**src/rtl/ram_arb_pkg.sv**
```systemverilog
// Purpose: shared types for the instruction/data RAM port arbiter.
// Latency: n/a (types only).
// Backpressure: n/a (types only).
package ram_arb_pkg;

   // Which requester owns an outstanding response.
   typedef enum logic {
      OWNER_INSTR = 1'b0,
      OWNER_DATA  = 1'b1
   } owner_e;

   // One outstanding response: issued the cycle after its grant.
   typedef struct packed {
      logic   valid;
      owner_e owner;
      logic   err;
   } resp_t;

   // Bit positions in the two-bit request/grant vectors.
   localparam int unsigned PORT_INSTR = 0;
   localparam int unsigned PORT_DATA  = 1;

endpackage

```
**src/rtl/rr_arb2.sv**
```systemverilog
// Purpose: two-requester round-robin arbiter; on a tie the port not granted last wins.
// Latency: grant is combinational from req; the pointer updates on the clock edge.
// Backpressure: a losing requester is expected to hold req until granted.
// Ports: clk_i, rst_ni; req[1:0] (bit0 instr, bit1 data) -> gnt[1:0] one-hot or zero.
module rr_arb2
   import ram_arb_pkg::*;
(
   input  logic       clk_i,
   input  logic       rst_ni,
   input  logic [1:0] req,
   output logic [1:0] gnt
);

   // Owner of the most recent grant; reset to instr so data wins the first tie.
   owner_e last_q;

   always_comb begin
      gnt = 2'b00;
      case (req)
         2'b01:   gnt = 2'b01;
         2'b10:   gnt = 2'b10;
         2'b11:   gnt = (last_q == OWNER_INSTR) ? 2'b10 : 2'b01;
         default: gnt = 2'b00;
      endcase
   end

   always_ff @(posedge clk_i or negedge rst_ni) begin
      if (!rst_ni) begin
         last_q <= OWNER_INSTR;
      end else if (|gnt) begin
         last_q <= gnt[PORT_DATA] ? OWNER_DATA : OWNER_INSTR;
      end
   end

endmodule

```
**src/rtl/ram_port_arbiter.sv**
```systemverilog
// Purpose: shares one single-port RAM between an instruction-fetch port and a load/store port.
// Latency: grant same cycle as req; rvalid/rdata/err exactly one cycle after the grant.
// Backpressure: at most one grant per cycle; the losing port holds req/addr until granted.
// Ports: clk_i, rst_ni; instr_* fetch handshake; data_* load/store handshake;
//        ram_* request to the RAM and its one-cycle-later response (ram_rvalid_i, ram_rdata_i).
module ram_port_arbiter
   import ram_arb_pkg::*;
#(
   parameter int unsigned Depth = 16384
) (
   input  logic        clk_i,
   input  logic        rst_ni,

   input  logic        instr_req_i,
   output logic        instr_gnt_o,
   output logic        instr_rvalid_o,
   output logic        instr_err_o,
   input  logic [31:0] instr_addr_i,
   output logic [31:0] instr_rdata_o,

   input  logic        data_req_i,
   output logic        data_gnt_o,
   output logic        data_rvalid_o,
   output logic        data_err_o,
   input  logic        data_we_i,
   input  logic [3:0]  data_be_i,
   input  logic [31:0] data_addr_i,
   input  logic [31:0] data_wdata_i,
   output logic [31:0] data_rdata_o,

   output logic        ram_req_o,
   output logic        ram_we_o,
   output logic [3:0]  ram_be_o,
   output logic [31:0] ram_addr_o,
   output logic [31:0] ram_wdata_o,
   input  logic        ram_rvalid_i,
   input  logic [31:0] ram_rdata_i
);

   // 33 bits so Depth*4 == 4 GiB still compares correctly.
   localparam logic [32:0] AddrLimit = 33'(Depth) * 33'd4;

   logic [1:0]  req;
   logic [1:0]  gnt;
   logic        gnt_any;
   logic        gnt_data;
   logic [31:0] win_addr;
   logic        in_range;
   resp_t       resp_d;
   resp_t       resp_q;
   logic        resp_err;
   logic [31:0] resp_rdata;

   assign req = {data_req_i, instr_req_i};

   rr_arb2 u_rr_arb2 (
      .clk_i  (clk_i),
      .rst_ni (rst_ni),
      .req    (req),
      .gnt    (gnt)
   );

   assign gnt_any     = |gnt;
   assign gnt_data    = gnt[PORT_DATA];
   assign instr_gnt_o = gnt[PORT_INSTR];
   assign data_gnt_o  = gnt[PORT_DATA];

   assign win_addr = gnt_data ? data_addr_i : instr_addr_i;
   assign in_range = {1'b0, win_addr} < AddrLimit;

   // Out-of-range grants never touch the RAM; ram_req_o is also held off in reset.
   assign ram_req_o   = gnt_any & in_range & rst_ni;
   assign ram_addr_o  = win_addr;
   // Fetches are always full-word reads.
   assign ram_we_o    = gnt_data & data_we_i;
   assign ram_be_o    = gnt_data ? data_be_i : 4'hF;
   assign ram_wdata_o = gnt_data ? data_wdata_i : 32'h0;

   always_comb begin
      resp_d       = '0;
      resp_d.valid = gnt_any;
      resp_d.owner = gnt_data ? OWNER_DATA : OWNER_INSTR;
      resp_d.err   = ~in_range;
   end

   always_ff @(posedge clk_i or negedge rst_ni) begin
      if (!rst_ni) begin
         resp_q <= '0;
      end else begin
         resp_q <= resp_d;
      end
   end

   // A missing RAM response for an in-range grant is reported as an error
   // rather than silently dropped. Stray ram_rvalid_i with nothing pending
   // is ignored because resp_q.valid gates everything below.
   assign resp_err   = resp_q.err | ~ram_rvalid_i;
   assign resp_rdata = resp_err ? 32'h0 : ram_rdata_i;

   assign instr_rvalid_o = resp_q.valid & (resp_q.owner == OWNER_INSTR);
   assign data_rvalid_o  = resp_q.valid & (resp_q.owner == OWNER_DATA);
   assign instr_err_o    = instr_rvalid_o & resp_err;
   assign data_err_o     = data_rvalid_o & resp_err;
   assign instr_rdata_o  = instr_rvalid_o ? resp_rdata : 32'h0;
   assign data_rdata_o   = data_rvalid_o ? resp_rdata : 32'h0;

endmodule

```
**config.mk**
```make
export PLATFORM = ihp-sg13g2
export DESIGN_NAME = ram_port_arbiter
export DESIGN_NICKNAME = d
export VERILOG_FILES = /design/src/rtl/ram_arb_pkg.sv /design/src/rtl/rr_arb2.sv /design/src/rtl/ram_port_arbiter.sv
export SDC_FILE = /design/constraint.sdc
export NUM_CORES = 1
export LEC_CHECK = 0
export ABC_AREA = 1
export BUFFER_PORTS_ARGS = -buffer_cell sg13g2_buf_2
export CAP_MARGIN = 25
export CORE_MARGIN = 24
export CORE_UTILIZATION = 28
export DETAILED_ROUTE_END_ITERATION = 8
export PLACE_DENSITY_LB_ADDON = 0.1
export SYNTH_ARGS = -nofsm -noshare
export SYNTH_HDL_FRONTEND = slang
export SYNTH_SLANG_ARGS = --single-unit
```
**constraint.sdc**
```tcl
create_clock -name clk_i -period 1.2 [get_ports clk_i]
set_input_delay 0.3 -clock clk_i [delete_from_list [all_inputs] [get_ports clk_i]]
set_output_delay 0.3 -clock clk_i [all_outputs]
set_load 0.05 [all_outputs]
```
==> results.toml, run 1 <==
[clocking]
cts_max_path_buffers = 2
clock-sinks = 4
htreeDepth = 1
cts_buffers = 3
post-cts-setup-buffers = 29
postCtsResizedCells = 361
cts_hold_buf = 0
cts_root_buf = "buf_4"

[floorplanning]
num_rows = 24
die_x_um = 144
pin_count = 278
initial_core_util_pct = 29.5
die_h_um = 144

[yosys]
synth_warnings = 1
yosysSeqAreaShare_pct = 7.66
syn_area_per_cell_um2 = 9.30
synth_seq_cells = 4
synth_area_leaders = "nor3_1 (23%), nor2b_1 (12%), inv_1 (12%)"
synth_ff_type = "dfrbpq_1"
yosysMostFrequentCell = "nor3_1"
ys_top_cells_by_count = "nor3_1 (65), inv_1 (58), nor2b_1 (35)"
yosysTopAreaCellShare_pct = 23.0
synth.cell_area_um2 = 2560
yosys.cell_types.count = 18
synthCells = 275
synth_nets = 413
synth_top_area_cell = "nor3_1"

[place]
dp_slack_ns = -0.392
dpl.hpwl_um = 15400
place.gp.congestion = 0.616
io_buffers = 277

[run_status]
haltStage = "clock tree synthesis (4_1_cts)"
first-error = "[ERROR DPL-0038] Utilization greater than 100%, impossible to legalize"
status = "aborted with a tool error"
## per-stage QoR
stage | cells | cell area (µm²) | hold slack [ns] | util [%]
3_5_place_dp | 602 | 6200 | 0.345 | 71.5
2_1_floorplan | 275 | 3410 | 0.299 | -
3_3_place_gp | 602 | 6200 | 0.332 | 71.5
## logic make-up after synthesis
family	count (synthesis)	synth area share [%]
buffers and inverters	80	20.1
AO/OA/AOI/OAI	3	1.06
multiplexers	16	11.3
AND/OR/NAND/NOR	172	59.9
flip-flops	4	7.66
==> inputs of run 2 (changes only) <==
--- a/config.mk
+++ b/config.mk
@@ -9,9 +9,9 @@
 export BUFFER_PORTS_ARGS = -buffer_cell sg13g2_buf_2
 export CAP_MARGIN = 25
 export CORE_MARGIN = 24
-export CORE_UTILIZATION = 28
+export CORE_UTILIZATION = 31
 export DETAILED_ROUTE_END_ITERATION = 8
-export PLACE_DENSITY_LB_ADDON = 0.1
+export PLACE_DENSITY_LB_ADDON = 0.15
 export SYNTH_ARGS = -nofsm -noshare
 export SYNTH_HDL_FRONTEND = slang
 export SYNTH_SLANG_ARGS = --single-unit
==> constraint.sdc (replaced) <==
create_clock -name clk_i -period 1.56 [get_ports clk_i]
set_input_delay 0.39 -clock clk_i [delete_from_list [all_inputs] [get_ports clk_i]]
set_output_delay 0.39 -clock clk_i [all_outputs]
set_load 0.05 [all_outputs]
==> run 2 against run 1 <==
Compared with the run above:
- the flow now finishes, with violations (negative setup slack)
- synthesized cell count is the same
- area after synthesis is the same
==> results.toml, run 2 <==
[yosys]
synth_area_leaders = "nor3_1 (23%), nor2b_1 (12%), inv_1 (12%)"
synth_warnings = 1
yosysMostFrequentCell = "nor3_1"
yosysSeqAreaShare_pct = 7.66
yosys.cell_types.count = 18
synth.cell_area_um2 = 2560
synth_ff_type = "dfrbpq_1"
synthCells = 275
synth_seq_cells = 4
synth_nets = 413
syn_area_per_cell_um2 = 9.30
synth_top_area_cell = "nor3_1"
ys_top_cells_by_count = "nor3_1 (65), inv_1 (58), nor2b_1 (35)"
yosysTopAreaCellShare_pct = 23.0

[sta]
setup_ws_ns = -0.174
slew_headroom_pct = 90.2
setup_viol = 28
drv_fanout = 0
fin_crit_ns = 1.73
slew_viol_final = 0
rsz0062_at_grt = "true"
worst_pin_slew_ns = 0.245
hold_violations = 0
fin_crit_sh_pct = 111
fmax_ghz = 0.577
holdWs_ns = 0.356
skew_ns = 0.000396

[pwr]
power_w = 0.00114
power.leakage_nw = 150
p_per_area_nw_per_um2 = 165
vdd_drop_max_mv = 1.63

[clocking]
clk_latency_ns = 0.15
cts_tree = "built"
clkTransAtPathRegs_ns = 0.03
cts_buffers = 3
cts_max_path_buffers = 2
cts_root_buf = "buf_4"
clock-sinks = 4
cts_hold_buf = 0
htreeDepth = 1

[floorplanning]
die_x_um = 139
tap_cells = 0
initial_core_util_pct = 32.4
num_rows = 23
die_h_um = 139
fp.coreArea_um2 = 7890
die_area_um2 = 19300
pin_count = 278

[worst_setup_path]
crit_buf_inv = 3
crit_top_cell = "nand2_2"
worstReg2RegEnd = "resp_q[0]"
worst-r2r-setup-slack_ns = 0.37
worstSetupStartpointType = "input pin"
crit_required_ns = 1.17
worst_r2r_path_depth = 10
r2r-start = "u_rr_arb2.last_q"
slowest_delay_ns = 0.12
crit_family = "simple AND/OR/NAND/NOR gates"
crit_chain = "buf_16, nand2_2, nand2_2, buf_8, nand2b_1, nand2_1, nand2_1, nor2_2, nand2_2, nor3_2, buf_8"
end_kind = "output port"
critPathKind = "input pin to output port"
critPathMaxFanout = 8
worst-path-stages = 11
worst_path_max_delay_cell = "nand2_2"
worstPathArrival_ns = 1.34

[run_status]
status = "finished, violations left"
violations = "negative setup slack"

[route]
vias_per_cell = 5.10
dr.pass1.iters = 4
wl_per_cell_um = 31.9
drtIter0Drc = 296
drt-total-wl_um = 19300
remaining_drc_errors = 0
drtAntennaViolNets = 0
vias = 3079

[layout]
top_register = "resp_q"
layout_common_cells = "buf_2 (228), nor3_2 (60), inv_1 (57), buf_1 (45), buf_8 (37)"
biggestRegsByFlops = "resp_q x3, u_rr_arb2.last_q x1"
n_antenna_cell = 0
fillers = 275
fin_cells = 604
nets = 744
layout.cells.most_common = "buf_2"
area_growth_pct = 171
largest_reg_flops = 3
seqCellArea_um2 = 196
drive_gt1_share_pct = 65.2
multi_input_area_um2 = 2370

[grt]
grt_antenna_before_repair = 0
overflow = 0
grt_max_degree = 9
grt_pass1_wl_um = 23400
grt_use_total_pct = 11.3
grt_pass1_vias = 2910

[place]
io_buffers = 277
dp.cells = 595
place.gp.congestion = 0.630
dpl.hpwl_um = 15000

[hold_path]
hold_end = "u_rr_arb2.last_q"
holdCritStartpoint = "u_rr_arb2.last_q"
min_path_type = "flop to flop"
hold_depth = 2

[run]
maxCapViolCount = 0
run 2: worst reg2reg max path, delay by kind of cell, from the launching register on:
kind	cells	stage delay (ns)
DFF	1	0.20
buffers and inverters	2	0.19
and+or+nand+nor	8	0.69
run 2: cells by family after synthesis:
kind of cell / Yosys count / share of synthesized area [%]
muxes: 16 / 11.3
DFF: 4 / 7.66
AOI/OAI and AO/OA: 3 / 1.06
buffers and inverters: 80 / 20.1
and+or+nand+nor: 172 / 59.9
run 2: worst max path at each step:
stage                       startpoint              end  slack [ns]
final                      instr_req_i        ram_req_o       -0.17
after global routing       instr_req_i        ram_req_o       -0.23
after CTS                  instr_req_i        ram_req_o       -0.13
after detailed placement   instr_req_i        ram_req_o       -0.16
after global placement     instr_req_i        ram_req_o       -0.10
after floorplan           ram_rvalid_i  data_rdata_o[0]       -0.21
run 2: final cells by class:
cell class,instances,share of cell area (%)
Multi-Input combinational cell,191,34.3
Timing Repair Buffer,347,57.6
Sequential cell,4,2.83
Clock buffer,3,0.629
Inverter,59,4.69
run 2: where the power goes:
group	total [W]	internal [W]	switching, W
sequential	0.000140	0.000138	0.00000213
combinational	0.000905	0.000404	0.000500
clock	0.0000952	0.0000697	0.0000256
total	0.00114	0.000612	0.000528
run 2: routing by layer:
metal / track usage (%) / vias to the layer above / wire, µm
Metal5: 0 / - / 0
Metal4: 0.142 / 0 / 680
Metal3: 17.1 / 109 / 7970
Metal2: 29.6 / 1454 / 10600
Metal1: - / 1516 / -
run 2: repair_timing:
action                     in CTS  in global routing
setup endpoints to repair      35                 72
resized for setup              33                100
setup buffers                   0                  6
pin swaps                       0                  3
run 2: metrics by stage:
stage / cell area (µm²) / setup WS [ns] / setup TNS, ns / util, %
after global placement: 5930 / -0.104 / -1.46 / 75.2
final: 6930 / -0.174 / -0.671 / 87.8
after global routing: 6930 / -0.234 / -2.39 / 87.8
after CTS: 6150 / -0.134 / -0.355 / 77.9
after floorplan: 3000 / -0.209 / -0.888 / -
after detailed placement: 5930 / -0.163 / -2.27 / 75.2
No activity file was read; power rests on OpenSTA's default activity.
==> inputs of run 3 (changes only) <==
--- a/config.mk
+++ b/config.mk
@@ -6,11 +6,11 @@
 export NUM_CORES = 1
 export LEC_CHECK = 0
 export ABC_AREA = 1
-export BUFFER_PORTS_ARGS = -buffer_cell sg13g2_buf_2
 export CAP_MARGIN = 25
-export CORE_MARGIN = 24
-export CORE_UTILIZATION = 31
+export CORE_AREA = 24 24 115 118
 export DETAILED_ROUTE_END_ITERATION = 8
+export DIE_AREA = 0 0 139 142
+export DONT_BUFFER_PORTS = 1
 export PLACE_DENSITY_LB_ADDON = 0.15
 export SYNTH_ARGS = -nofsm -noshare
 export SYNTH_HDL_FRONTEND = slang
==> run 3 against run 2 <==
Compared with the run above:
- the run still ends with negative setup slack unresolved
- count of clock-buffer cells in the layout is the same
- global-route usage shrank 0.79 points
- register-to-register slack gained 0.08 ns
- sequential power is essentially flat
- die area grew 2.4%
- critical path depth shrank 2
- largest cell class unchanged
- largest power group unchanged
- highest routed layer unchanged
==> results.toml, run 3 (synthesized netlist as in run 2, its figures left out) <==
[worst_setup_path]
crit_family = "simple AND/OR/NAND/NOR gates"
worst_path_max_delay_cell = "nand2_2"
slowest_delay_ns = 0.14
worstReg2RegEnd = "resp_q[0]"
worst_r2r_path_depth = 10
critPathKind = "input pin to output port"
worst-r2r-setup-slack_ns = 0.45
crit_buf_inv = 2
worstPathArrival_ns = 1.24
critPathMaxFanout = 7
crit_required_ns = 1.17
crit_chain = "nand2_2, nand2_2, buf_8, o21ai_1, nand2_1, nor2_2, nand2_2, nor3_2, buf_8"
r2r-start = "u_rr_arb2.last_q"
crit_top_cell = "nand2_2"
worstSetupStartpointType = "input pin"
end_kind = "output port"

[layout]
n_antenna_cell = 0
nets = 587
biggestRegsByFlops = "resp_q x3, u_rr_arb2.last_q x1"
largest_reg_flops = 3
fin_cells = 447
drive_gt1_share_pct = 53.0
final_core_util_pct = 79.1
area_growth_pct = 154
layout.cells.most_common = "buf_8"
layout_common_cells = "buf_8 (129), nor3_2 (60), inv_1 (58), buf_1 (33), nor2b_1 (26)"
multi_input_area_um2 = 2340
fillers = 330
top_register = "resp_q"
seqCellArea_um2 = 196

[pwr]
power_w = 0.00104
p_per_area_nw_per_um2 = 160
power.leakage_nw = 213
vdd_drop_max_mv = 6.29

[sta]
fin_crit_sh_pct = 104
setup_viol = 1
fmax_ghz = 0.615
worst_pin_slew_ns = 0.241
slew_viol_final = 0
setup_ws_ns = -0.0659
drv_fanout = 0
finalSetupTns_ns = -0.0659
slew_headroom_pct = 90.4
hold_violations = 0
skew_ns = 0.000485
fin_crit_ns = 1.63
rsz0062_at_grt = "true"

[place]
dp_slack_ns = -0.131
io_buffers = 0
dpl.hpwl_um = 15200
place.gp.congestion = 0.622
dp.cells = 442

[grt]
grt_max_degree = 16
grt.metal2_usage_pct = 28.4
grt_use_total_pct = 10.5
grt_pass1_vias = 2363
metal3_usage_pct = 15.5
grt_pass1_wl_um = 21600
grt_antenna_before_repair = 0
overflow = 0
busiest_layer = "Metal2"
metal4_usage_pct = 0

[hold_path]
min_path_type = "input pin to async pin"

[floorplanning]
fp.coreArea_um2 = 8230
initial_core_util_pct = 31.1
die_x_um = 139
die_area_um2 = 19700
num_rows = 24
tap_cells = 0
die_h_um = 142
pin_count = 278

[clocking]
cts_buffers = 3
htreeDepth = 1
clock-sinks = 4
clkTransAtPathRegs_ns = 0.03
cts_hold_buf = 0
clk_latency_ns = 0.15
cts_tree = "built"
cts_root_buf = "buf_4"
cts_max_path_buffers = 2

[route]
drt-total-wl_um = 16400
vias_per_cell = 5.11
wl_metal2_um = 9450
remaining_drc_errors = 0
drtAntennaViolNets = 0
dr.pass1.iters = 4
drtIter0Drc = 153
wl_per_cell_um = 36.8
wl_metal3_um = 6840
vias = 2286
wl_metal4_um = 150

[run_status]
violations = "negative setup slack"
status = "finished, violations left"

[run]
maxCapViolCount = 0
run 3: cell types whose count changed in the layout (fill, tap and decap cells not counted), sizes merged:
cell / delta
buf: -157
run 3: layer usage:
| metal | up-vias | part of all wire (%) |
|---|---|---|
| Metal1 | 1192 | - |
| Metal2 | 1062 | 57 |
| Metal3 | 32 | 42 |
| Metal4 | 0 | 0.91 |
| Metal5 | - | 0 |
run 3: power by group:
part | switching, W | internal [W]
Combinational | 0.000453 | 0.000351
Clock | 0.0000255 | 0.0000697
Sequential | 0.00000242 | 0.000138
Total | 0.000481 | 0.000559
run 3: how the worst max path moves through the flow:
stage,from,to,depth (start not counted)
3_3_place_gp,instr_req_i,ram_addr_o[7],7
4_1_cts,instr_req_i,ram_req_o,10
3_5_place_dp,instr_req_i,ram_addr_o[2],7
6_report,instr_req_i,ram_req_o,9
5_1_grt,instr_req_i,ram_req_o,9
2_1_floorplan,ram_rvalid_i,data_rdata_o[0],4
run 3: cell type report:
cell class / instances / area share, %
repair buffers: 190 / 55.5
multi-input cells: 191 / 35.9
inverters: 59 / 4.96
flip-flops and latches: 4 / 3.01
clock buffers: 3 / 0.669
run 3: repair_timing:
item,in CTS,in global routing
setup endpoints to repair,19,28
gates resized for setup,8,21
setup buffers,2,0
pin swaps,3,4
run 3: through the flow:
stage / hold WS [ns] / cell area (µm²)
2_1_floorplan: 0.299 / 3000
3_3_place_gp: 0.332 / 6320
3_5_place_dp: 0.331 / 6320
4_1_cts: 0.332 / 6400
5_1_grt: 0.328 / 6510
6_report: 0.333 / 6510
